$ cat src/rtl/updown_counter_param.sv
// updown_counter_param: bus-programmable bouncing up/down counter.
// Define UDC_STEP_EN to add the STEP register (addr 4); otherwise the step is fixed at 1.
module updown_counter_param #(
    parameter int WIDTH = 8
) (
    input  logic             clk_in,
    input  logic             reset_in,
    input  logic             ncs_in,
    input  logic             nwr_in,
    input  logic             nrd_in,
    input  logic [2:0]       addr_in,
    input  logic [WIDTH-1:0] din_in,
    output logic [WIDTH-1:0] dout_out,
    input  logic             start_in,
    input  logic             hold_in,
    output logic [WIDTH-1:0] count_out,
    output logic             dir_out,
    output logic             err_out,
    output logic             ec_out,
    output logic             busy_out
);
    typedef enum logic [1:0] {IDLE, RUN, DONE, ERR} state_t;
    state_t state;
    logic [WIDTH-1:0] plr, ulr, llr, ccr, step, hits, hits_n, rd_data, next;
    logic [WIDTH:0] sum_up, diff;
    logic start_q1, start_q2, start_edge, illegal, hit, wr, rd;
`ifdef UDC_STEP_EN
    logic [WIDTH-1:0] step_r;
    assign step = step_r;
    assign illegal = llr >= ulr || plr < llr || plr > ulr || step == '0;
`else
    assign step = WIDTH'(1);
    assign illegal = llr >= ulr || plr < llr || plr > ulr;
`endif
    assign wr = !ncs_in && !nwr_in;
    assign rd = !ncs_in && nwr_in && !nrd_in;
    assign start_edge = start_q1 && !start_q2;
    assign busy_out = state == RUN;
    assign hits_n = hits + WIDTH'(1);
    // Extra bit keeps the sum/difference from wrapping before clamping to a limit
    assign sum_up = {1'b0, count_out} + {1'b0, step};
    assign diff = {1'b0, count_out} - {1'b0, step};
    assign next = dir_out ? (sum_up >= {1'b0, ulr} ? ulr : sum_up[WIDTH-1:0])
                          : ((diff[WIDTH] || diff[WIDTH-1:0] <= llr) ? llr : diff[WIDTH-1:0]);
    assign hit = next == (dir_out ? ulr : llr);
    always_comb begin
        rd_data = '0;
        case (addr_in)
            3'd0: rd_data = plr;
            3'd1: rd_data = ulr;
            3'd2: rd_data = llr;
            3'd3: rd_data = ccr;
`ifdef UDC_STEP_EN
            3'd4: rd_data = step_r;
`endif
            3'd5: rd_data = count_out;
            3'd6: rd_data = WIDTH'({busy_out, ec_out, err_out, dir_out});
            default: rd_data = '0;
        endcase
    end
    always_ff @(posedge clk_in or negedge reset_in) begin
        if (!reset_in) begin
            state <= IDLE;
            plr <= '0;
            ulr <= '1;
            llr <= '0;
            ccr <= '0;
`ifdef UDC_STEP_EN
            step_r <= WIDTH'(1);
`endif
            hits <= '0;
            count_out <= '0;
            dir_out <= 1'b1;
            err_out <= 1'b0;
            ec_out <= 1'b0;
            dout_out <= '0;
            start_q1 <= 1'b0;
            start_q2 <= 1'b0;
        end else begin
            start_q1 <= start_in;
            start_q2 <= start_q1;
            if (rd) dout_out <= rd_data;
            if (wr && !busy_out) begin
                case (addr_in)
                    3'd0: plr <= din_in;
                    3'd1: ulr <= din_in;
                    3'd2: llr <= din_in;
                    3'd3: ccr <= din_in;
`ifdef UDC_STEP_EN
                    3'd4: step_r <= din_in;
`endif
                    default: ;
                endcase
            end
            if (state != RUN && start_edge) begin
                err_out <= illegal;
                ec_out <= 1'b0;
                state <= illegal ? ERR : RUN;
                if (!illegal) begin
                    count_out <= plr;
                    dir_out <= plr != ulr;
                    hits <= '0;
                end
            end else if (state == RUN && !hold_in) begin
                count_out <= next;
                if (hit) begin
                    hits <= hits_n;
                    dir_out <= !dir_out;
                    if (ccr != '0 && hits_n == ccr) begin
                        state <= DONE;
                        ec_out <= 1'b1;
                    end
                end
            end
        end
    end
endmodule

$ cat config.mk
export PLATFORM = ihp-sg13g2
export DESIGN_NAME = updown_counter_param
export DESIGN_NICKNAME = d
export VERILOG_FILES = /design/src/rtl/updown_counter_param.sv
export SDC_FILE = /design/constraint.sdc
export NUM_CORES = 1
export LEC_CHECK = 0
export BUFFER_PORTS_ARGS = -buffer_cell sg13g2_buf_2
export CORE_MARGIN = 20
export CORE_UTILIZATION = 62
export DETAILED_ROUTE_END_ITERATION = 10
export GPL_TIMING_DRIVEN = 0
export PLACE_DENSITY = 0.95
export RECOVER_POWER = 50
export SYNTH_ARGS = -nofsm -noshare
export SYNTH_HDL_FRONTEND = slang
export SYNTH_SLANG_ARGS = --single-unit
$ cat constraint.sdc
create_clock -name clk_in -period 2.08 [get_ports clk_in]
set_clock_uncertainty 0.05 [all_clocks]
set_input_delay 0.208 -clock clk_in [delete_from_list [all_inputs] [get_ports clk_in]]
set_output_delay 0.208 -clock clk_in [all_outputs]
set_load 0.01 [all_outputs]
Word level (Yosys, flattened, before mapping). Cells that the tools add are included.

Logic and storage cells: 87. Bits in registers: 63. Input port bits: 18. Output and inout port bits: 20.

Eq/ne operators: 11. Mux-type cells: 25. $lt $le $gt $ge: 5. $add $sub $neg: 3. Reduce and logical (&&, ||, !) cells: 30.

Operator list (number): two-way mux 8 bit (11); one-hot mux 8 bit (6 select lines) (1); equality test 8 bit (2); two-way mux 2 bit (5); AND reduction 2 bit (5); adder 8 x 1 -> 9 bit, second input constant (1); greater-or-equal comparator 9 x 8 -> 1 bit (1); subtractor 8 x 1 -> 9 bit, second input constant (1); adder 8 x 1 -> 8 bit, second input constant (1); greater-or-equal comparator 8 bit (1); > comparator 8 bit (1); less-or-equal comparator 8 bit (1); logical AND 1 bit (8); less-than comparator 8 bit (1); two-way mux 1 bit (8); inequality test 8 bit (1); nonzero test 8 bit (1); logical NOT 1 bit (7); equality test 3 x 2 -> 1 bit, second input constant (2); equality test 3 bit, second input constant (2); AND reduction 3 bit (2); nonzero test 2 bit (3); equality test 3 x 1 -> 1 bit, second input constant (1); logical NOT 3 bit (1); other kinds (4) (6).

Depth between registers and ports, before layout. Gate-level depths: netlist (run 1).

Depth in word-level cells: 9. Mapped depth: 13.

Worst setup path before layout (run 1). OpenSTA, ideal clock, no wires.

Kind: register to register. Start: reg count_out[2]. End: reg count_out[6]. Arrival time: 1.755 ns. Required time: 1.905 ns. Path slack: 0.150 ns. Path buffers: 3. Cell stages (with the launch flop): 13. Path through: dfrbpq_1 > buf_8 > and4_1 > buf_2 > a21oi_1 > or2_1 > a221oi_1 > a221oi_1 > a221oi_1 > buf_1 > mux2_1 > a221oi_1 > a21oi_1.

Longest elaborated chain between the ends: 7.

RTL lines: start, declared (RTL line 16) `output logic [WIDTH-1:0] count_out,`; start signal, assigned (RTL line 100) `count_out <= plr;`; start signal, assigned (RTL line 105) `count_out <= next;`; subtractor 8 x 1 -> 9 bit (RTL line 42) `assign diff = {1'b0, count_out} - {1'b0, step};`; less-or-equal comparator 8 bit (RTL line 44) `: ((diff[WIDTH] || diff[WIDTH-1:0] <= llr) ? llr : diff[WIDTH-1:0]);`; logical OR 1 bit (RTL line 44); two-way mux 8 bit (RTL line 44); two-way mux 8 bit * (RTL line 43) `assign next = dir_out ? (sum_up >= {1'b0, ulr} ? ulr : sum_up[WIDTH-1:0])`; two-way mux 8 bit * (RTL line 104) `end else if (state == RUN && !hold_in) begin`; two-way mux 8 bit * (RTL line 95) `if (state != RUN && start_edge) begin`.

Mark *: on every way between the ends. The rest lies on a longest branch, timed or not. The select of a mux whose other input is x is not followed. A chain may end at the register's enable or synchronous reset.

Worst setup path in the final report (run 1).
Start: reg count_out[0]. End: reg hits[5].

Longest elaborated chain between the ends: 8.

RTL lines: subtractor 8 x 1 -> 9 bit (RTL line 42); less-or-equal comparator 8 bit (RTL line 44); logical OR 1 bit (RTL line 44); two-way mux 8 bit (RTL line 44); two-way mux 8 bit * (RTL line 43); equality test 8 bit * (RTL line 45) `assign hit = next == (dir_out ? ulr : llr);`; nonzero test 2 bit (no line) *; AND reduction 3 bit (no line) *; end signal, assigned (RTL line 107) `hits <= hits_n;`; end, declared (RTL line 24) `logic [WIDTH-1:0] plr, ulr, llr, ccr, step, hits, hits_n, rd_data, next;`.

Mark *: on every way between the ends. The rest lies on a longest branch, timed or not.

==> results of run 1 <==
path summary, 6_finish.rpt:
path	end	slack [ps]
min	ulr[2]	20
min reg2reg	start_q2	160
max reg2reg	hits[5]	-330
max	hits[5]	-330
min in group asynchronous	hits[7]	250
max in group asynchronous	ulr[5]	1150
area by class of cell:
| class | instances | area share (%) |
|---|---|---|
| inverter | 41 | 1.950 |
| buffer | 68 | 5.895 |
| multi-input combinational | 493 | 46.70 |
| clock buffer | 17 | 3.342 |
| sequential | 63 | 26.38 |
| clock inverter | 1 | 0.04642 |
| timing repair buffer | 182 | 15.69 |
state kept, by name (all words and copies together), names as in the netlist:
signal	cells
state	2
dir_out	1
start_q2	1
dout_out	8
ccr	8
llr	8
start_q1	1
err_out	1
ec_out	1
plr	8
count_out	8
hits	8
ulr	8
cells in the final DEF (no fill, tap or decap), types with 3 or more instances in the layout:
cell,n
buf_1,152
buf_2,59
dfrbpq_1,59
o21ai_1,55
nor2_1,51
mux2_1,51
nand2_1,42
inv_1,39
nand3_1,39
a21oi_1,33
a22oi_1,30
buf_8,30
xnor2_1,25
a221oi_1,24
nor3_1,20
and2_1,15
nand4_1,13
nand2b_1,12
buf_4,12
nor2b_1,11
a21o_1,10
or2_1,9
dlygate4sd3_1,8
a21oi_2,7
buf_16,6
nand3b_1,6
and3_1,5
nor4_1,4
nand2_2,4
and4_1,4
nor3_2,4
mux4_1,4
dfrbpq_2,4
inv_2,3
nor2_2,3
or4_1,3
or3_1,3
xor2_1,3
worst max-delay path, cell delays in order (launching register included):
cell and delay [ps]:
dfrbpq_2 200, buf_8 80, buf_16 60, buf_1 120, nand3_1 200, a22oi_1 200, nand3_1 160, a21o_1 140
o21ai_1 180, nand3_1 170, a22oi_1 120, buf_2 130, buf_2 100, buf_8 70, nand4_1 130, mux2_1 180
Yosys cell counts (2+ instances only):
cell type	number	area [sq um]
or2_1	9	81.65
and3_1	5	63.50
nand3b_1	6	76.20
and2_1	15	136.1
nor3_1	24	217.7
inv_1	41	223.2
a21o_1	10	127.0
mux2_1	51	925.3
nor4_1	4	43.55
a22oi_1	30	325.5
or3_1	3	38.10
nand2_2	2	21.77
buf_1	56	406.4
buf_8	3	70.76
a21oi_1	38	344.7
mux4_1	4	152.4
nor2_1	54	391.9
nand3_1	39	353.8
xor2_1	3	43.55
a21oi_2	2	29.03
xnor2_1	25	362.9
and4_1	4	58.06
a221oi_1	24	348.4
o21ai_1	55	499.0
nand4_1	13	141.5
or4_1	3	43.55
nand2b_1	12	108.9
dfrbpq_1	63	3086
nand2_1	44	319.3
nor2b_1	12	108.9
buf_2	9	81.65
kinds of logic (layout without fill, tap and decap cells):
family,Yosys count,after routing
buffers and inverters,111,309
xor gates and xnor gates,28,28
AOI/OAI and AO/OA,159,159
DFF,63,63
muxes,55,55
and+or+nand+nor,251,251
through the flow:
step,std cells,TNS [ps],power [mW]
3_5_place_dp,756,-7369,6.008
4_1_cts,842,-249.7,7.547
6_report,865,-5123,8.505
2_1_floorplan,667,0,4.943
3_3_place_gp,702,-839.1,5.662
5_1_grt,865,-6524,8.688
repair_timing:
item	CTS	global route
setup buffers	64	24
pin swaps	29	31
hold buffers	6	2
setup endpoints to repair	20	19
hold endpoints to repair	6	2
gates resized for setup	73	24
report_power, final:
group / internal (mW) / switching (mW)
combinational: 2.20 / 2.89
clock: 0.582 / 0.395
sequential: 2.22 / 0.216
metal layers:
layer   wire (microns)  part of all wire [%]  vias to the layer above  global-route usage (%)
Metal2           12480                    37                     3196                   37.21
Metal1               -                     -                     2811                       -
Metal4            8145                    24                      195                   5.930
Metal3           11910                    35                     1126                   20.31
Metal5            1035                   3.1                        -                  0.2416
==> qor.yml, run 1 <==
io_buffers: 35
die_y_microns: 162.6
yosysUniqueCellTypes: 35
pre_cts_ws_ps: -594.3
hold_path.class: "in2reg"
initial_core_util_pct: 65.02
cts_root_buf: "buf_4"
tritoncts: "done"
clkTransAtPathRegs_ps: 30
max-cap-violations: 0
synth_ff_type: "dfrbpq_1"
drv_slew: 0
syn_area_per_cell_sq_um: 13.98
grt_pass1_wl_microns: 44910
nets: 884
synth_comb_area_leader: "simple AND/OR/NAND/NOR gates"
fillers: 437
crit_start: "count_out[0]"
drv_fanout: 1
multi_input_area_sq_mm: 0.005476
start_kind: "flop"
setup_ws_ps: -329.2
track_usage_pct: 15.22
worst_slew_pin_slew_ps: 497.3
numClockSinks: 63
power_density_mw_per_mm2: 725.3
clk_latency_ps: 350
rsz0062_at_grt: "yes"
clockBufferDepth: 2
drtIter0Drc: 1364
floorplan.rows: 31
period_needed_ps: 2409
h-tree-depth: 4
num_antenna_cells: 0
synthXorXnorAreaFrac_pct: 4.359
top_level_ports: 38
via_count: 7328
ff2ff_path_depth: 15
whs_path_depth: 2
ant_nets: 0
crit_type: "reg2reg"
grt_pass1_vias: 6318
coreArea_sq_mm: 0.01434
max_freq_mhz: 415.1
muxShareOfSynthArea_pct: 11.56
leakage_nw: 285.0
layout_worst_path_cycle_share_pct: 115.8
setup_viol: 19
yosysWarnings: 1
drt-vias-per-instance: 8.472
dpl_cell_area_sq_mm: 0.01004
wl_per_cell_microns: 38.80
required_ps: 2250
dp_hpwl_microns: 18430
synth-simple-area-share_pct: 24.01
synth-seq-cells: 63
worst-path-max-fanout: 5
status: "finished, violations left"
max-vdd-ir-drop_mv: 16.47
place_congestion: 0.5129
syn_area_sq_mm: 0.009326
layout-drive-gt1-share_pct: 15.61
min_from: "din_in[2]"
violations: "design-rule violations, max-fanout violations, negative setup slack"
relSlewSlack_pct: 80.17
fin_hold_ws_ps: 23.70
grt_max_degree: 17
fin_util_pct: 81.76
taps: 0
die_w_microns: 162.6
synth_nets: 685
drt-total-wl_microns: 33560
die-area_sq_mm: 0.02645
cts_buffers: 17
antenna_found_initial: 0
crit_arrival_ps: 2580
overflow: 0
hold_viol: 0
syn_inst: 667
r2r_start: "count_out[0]"
firstDrtPassIters: 11
yosysSeqAreaShare_pct: 33.10
cp-end-kind: "flop"
synth_compound_area_share_pct: 17.95
drc_errors: 2
ff_latch_area_sq_mm: 0.003094
syn_to_final_growth_pct: 25.74
fin_area_sq_mm: 0.01173
Note: power is estimated with default switching activity, not from simulation.
==> run 2, diff against run 1 <==
--- a/config.mk
+++ b/config.mk
@@ -7,7 +7,8 @@
 export LEC_CHECK = 0
 export BUFFER_PORTS_ARGS = -buffer_cell sg13g2_buf_2
 export CORE_MARGIN = 20
-export CORE_UTILIZATION = 62
+export CORE_UTILIZATION = 63
+export CTS_BUF_LIST = sg13g2_buf_8
 export DETAILED_ROUTE_END_ITERATION = 10
 export GPL_TIMING_DRIVEN = 0
 export PLACE_DENSITY = 0.95
==> qor.yml, run 2 (same netlist as run 1, synthesis figures left out) <==
fillers: 471
h-tree-depth: 4
relSlewSlack_pct: 75.87
tritoncts: "done"
place_congestion: 0.5364
leakage_nw: 278.7
drv_slew: 0
rsz0062_at_grt: "yes"
die-area_sq_mm: 0.02614
crit_arrival_ps: 2430
io_buffers: 35
grt_pass1_wl_microns: 45240
cts_root_buf: "buf_8"
drt-vias-per-instance: 8.762
power_density_mw_per_mm2: 737.7
status: "finished, violations left"
clkTransAtPathRegs_ps: 30
required_ps: 2110
tns_ps: -5156
floorplan.rows: 31
min_from: "din_in[1]"
layout-drive-gt1-share_pct: 16.09
setup_viol: 21
taps: 0
num_antenna_cells: 0
max-cap-violations: 0
cp-end-kind: "flop"
max_freq_mhz: 415.2
via_count: 7351
top_level_ports: 38
layout_commonest_cell: "buf_1"
violations: "max-fanout violations, negative setup slack"
crit_start: "ulr[6]"
fin_hold_ws_ps: 110.1
max-vdd-ir-drop_mv: 23.54
antenna_found_initial: 0
syn_to_final_growth_pct: 24.16
r2r_start: "ulr[6]"
start_kind: "flop"
drv_fanout: 1
ant_nets: 0
worst_slew_pin_slew_ps: 605.1
setup_ws_ps: -328.3
drtIter0Drc: 1225
dp_cells: 756
dp_hpwl_microns: 18800
drt-total-wl_microns: 34230
worst-path-max-fanout: 8
nets: 858
crit_type: "reg2reg"
hold_viol: 0
grt_pass1_vias: 6140
coreArea_sq_mm: 0.01423
die_w_microns: 161.7
overflow: 0
layout_worst_path_cycle_share_pct: 115.8
fin_util_pct: 81.37
mostFrequentLayoutCells: "135 x buf_1, 58 x dfrbpq_1, 55 x o21ai_1"
hold_path.class: "in2reg"
track_usage_pct: 15.55
clk_latency_ps: 230
drc_errors: 0
numClockSinks: 63
die_y_microns: 161.7
initial_core_util_pct: 65.54
period_needed_ps: 2408
clockBufferDepth: 2
grt_max_degree: 17
fin_cells: 839
cts_buffers: 17
wl_per_cell_microns: 40.80
firstDrtPassIters: 7
-- run 2: cell types whose count changed in the layout (fill, tap and decap cells not counted), sizes merged --
cell | before | now
buf | 259 | 240
dlygate4sd3 | 8 | 1
-- run 2: final cells by class --
class	instances	area, sq um	share of cell area (%)
buffer	66	714.9	6.174
clock buffer	17	401.0	3.463
clock inverter	1	5.443	0.04701
inverter	41	228.6	1.974
multi-input combinational	493	5498	47.48
sequential	63	3095	26.73
timing repair buffer	158	1637	14.13
-- run 2: worst max-delay path: stages, from the launching register on --
cell	delay (ps)
dfrbpq_1	210
buf_1	160
buf_1	250
and2_1	180
nor4_2	70
and3_1	100
a221oi_1	210
nand4_1	230
buf_4	160
nand2_2	90
buf_1	140
buf_2	150
o21ai_1	90
a22oi_1	160
-- run 2: final timing paths --
kind                                end  slack [ps]  cells after the start
setup / recovery           count_out[2]        -330                     13
hold / removal                   ulr[1]         110                      2
min in group asynchronous   dout_out[6]         420                      3
setup reg to reg           count_out[2]        -330                     13
max in group asynchronous        plr[0]         860                      5
hold reg to reg                start_q2         160                      0
-- run 2: per-layer routing --
layer	routed length, microns	GRT usage (%)	up-vias
Metal1	-	-	2760
Metal2	12690	38.03	3174
Metal3	11620	20.03	1195
Metal4	8639	7.004	222
Metal5	1282	0.2166	-
-- run 2: timing repair --
item                                   CTS  global route
pin swaps                               34            24
setup endpoints to repair               20            20
setup buffers                           45            25
endpoints found under the hold margin    0             1
gates resized for setup                 71            33
hold buffers                             0             1
-- run 2: power breakdown --
group / internal, mW / switching [mW]
Combinational: 2.18 / 2.91
Sequential: 2.23 / 0.249
Clock: 0.595 / 0.386
Total: 5.00 / 3.54
-- run 2: through the flow --
step / setup slack, ps / total power, mW / area [sq um]
finish: -328.3 / 8.542 / 11580
global route: -329.7 / 8.710 / 11580
CTS: -68.72 / 7.545 / 11150
detailed placement: -543.0 / 6.024 / 10040
global placement: -103.7 / 5.668 / 9644
floorplan: 150.4 / 4.943 / 9326
==> run 3, diff against run 2 <==
--- a/config.mk
+++ b/config.mk
@@ -13,6 +13,7 @@
 export GPL_TIMING_DRIVEN = 0
 export PLACE_DENSITY = 0.95
 export RECOVER_POWER = 50
+export SKIP_CTS_REPAIR_TIMING = 1
 export SYNTH_ARGS = -nofsm -noshare
 export SYNTH_HDL_FRONTEND = slang
 export SYNTH_SLANG_ARGS = --single-unit
==> qor.yml, run 3 (same netlist as run 1, synthesis figures left out) <==
status: "finished, violations left"
violations: "max-fanout violations, negative setup slack"
crit_arrival_ps: 2350
via_count: 6715
drt-vias-per-instance: 8.229
mostFrequentLayoutCells: "129 x buf_1, 59 x dfrbpq_1, 55 x o21ai_1"
drv_slew: 0
syn_to_final_growth_pct: 20.25
period_needed_ps: 2331
taps: 0
place_congestion: 0.5364
slowest_delay_ps: 290
overflow: 0
setup_viol: 20
cpMostUsedCell: "buf_1"
crit_chain: "buf_1 -> buf_1 -> inv_1 -> a221oi_1 -> buf_1 -> or3_1 -> a21oi_2 -> o21ai_1 -> a22oi_1 -> buf_8 -> buf_16 -> nand3_1 -> nand3b_1"
drt-total-wl_microns: 30090
wl_metal4_microns: 6350
crit_type: "reg2reg"
cts_buffers: 17
drtIter0Drc: 1078
antenna_found_initial: 0
layout_commonest_cell: "buf_1"
cp-end-kind: "flop"
setup_ws_ps: -251.3
floorplan.rows: 31
fin_area_sq_mm: 0.01121
clk_latency_ps: 230
metal2_length_microns: 12030
clockBufferDepth: 2
max_freq_mhz: 428.9
ant_nets: 0
max-vdd-ir-drop_mv: 14.12
top_level_ports: 38
coreArea_sq_mm: 0.01423
dp_cells: 756
grt_max_degree: 17
required_ps: 2100
track_usage_pct: 13.35
fin_cells: 816
io_buffers: 35
tritoncts: "done"
num_antenna_cells: 0
hold_path.class: "in2reg"
pre_cts_ws_ps: -543.0
ff2ff_path_depth: 13
drc_errors: 0
worst-path-max-fanout: 8
numClockSinks: 63
whs_path_depth: 2
fin_hold_ws_ps: 106.1
grt_pass1_wl_microns: 39610
initial_core_util_pct: 65.54
layout-drive-gt1-share_pct: 14.22
wl_metal3_microns: 11020
hold_viol: 0
die_y_microns: 161.7
max-cap-violations: 0
tns_ps: -3697
wl_per_cell_microns: 36.87
worst_slew_pin_slew_ps: 529.1
relSlewSlack_pct: 78.90
dpl_cell_area_sq_mm: 0.01004
power_density_mw_per_mm2: 719.1
cts_root_buf: "buf_8"
leakage_nw: 284.9
clkTransAtPathRegs_ps: 30
die_w_microns: 161.7
dp_hpwl_microns: 18800
cpMaxStageDelayCell: "a221oi_1"
firstDrtPassIters: 5
rsz0062_at_grt: "yes"
start_kind: "flop"
layout_worst_path_cycle_share_pct: 112.1
drv_fanout: 1
grt_pass1_vias: 5570
h-tree-depth: 4
nets: 835
die-area_sq_mm: 0.02614
run 3: cell count changes in the layout (fill, tap and decap cells not counted), sizes merged:
cell / delta
buf: -23
run 3: stage by stage:
step / utilization, % / power (mW)
CTS: 73.38 / 7.066
global placement: 67.77 / 5.668
finish: 78.81 / 8.064
global route: 78.81 / 8.305
detailed placement: 70.52 / 6.024
floorplan: - / 4.943
run 3: worst paths after layout:
path                            slack [ps]       from           to
worst max register to register        -250     ulr[2]      hits[7]
max in group asynchronous              920   reset_in       plr[0]
worst max-delay path                  -250     ulr[2]      hits[7]
min in group asynchronous              410   reset_in  dout_out[4]
worst min-delay path                   110  din_in[1]       ulr[1]
worst min register to register         160   start_q1     start_q2
run 3: report_power, final:
group / switching (mW) / internal, mW
Clock: 0.382 / 0.595
Combinational: 2.66 / 1.98
Sequential: 0.219 / 2.22
run 3: critical path, delay by kind of cell (launching register included):
family          cells  cell delay [ps]
flops               1              220
simple gates        3              320
buf+inv             6              840
compound gates      4              740
run 3: layer usage:
layer | track usage, % | vias up | share of wire [%]
Metal3 | 18.41 | 925 | 37
Metal2 | 34.24 | 2984 | 40
Metal4 | 2.865 | 96 | 21
Metal1 | - | 2710 | -
Metal5 | 0.1489 | - | 2.3
run 3: cell type report:
class                      count  area [sq um]
clock buffer                  17         401.0
clock inverter                 1         5.443
inverter                      41         228.6
fill                         536          3016
buffer                        68         680.4
multi-input combinational    493          5483
sequential                    63          3094
timing repair buffer         133          1323
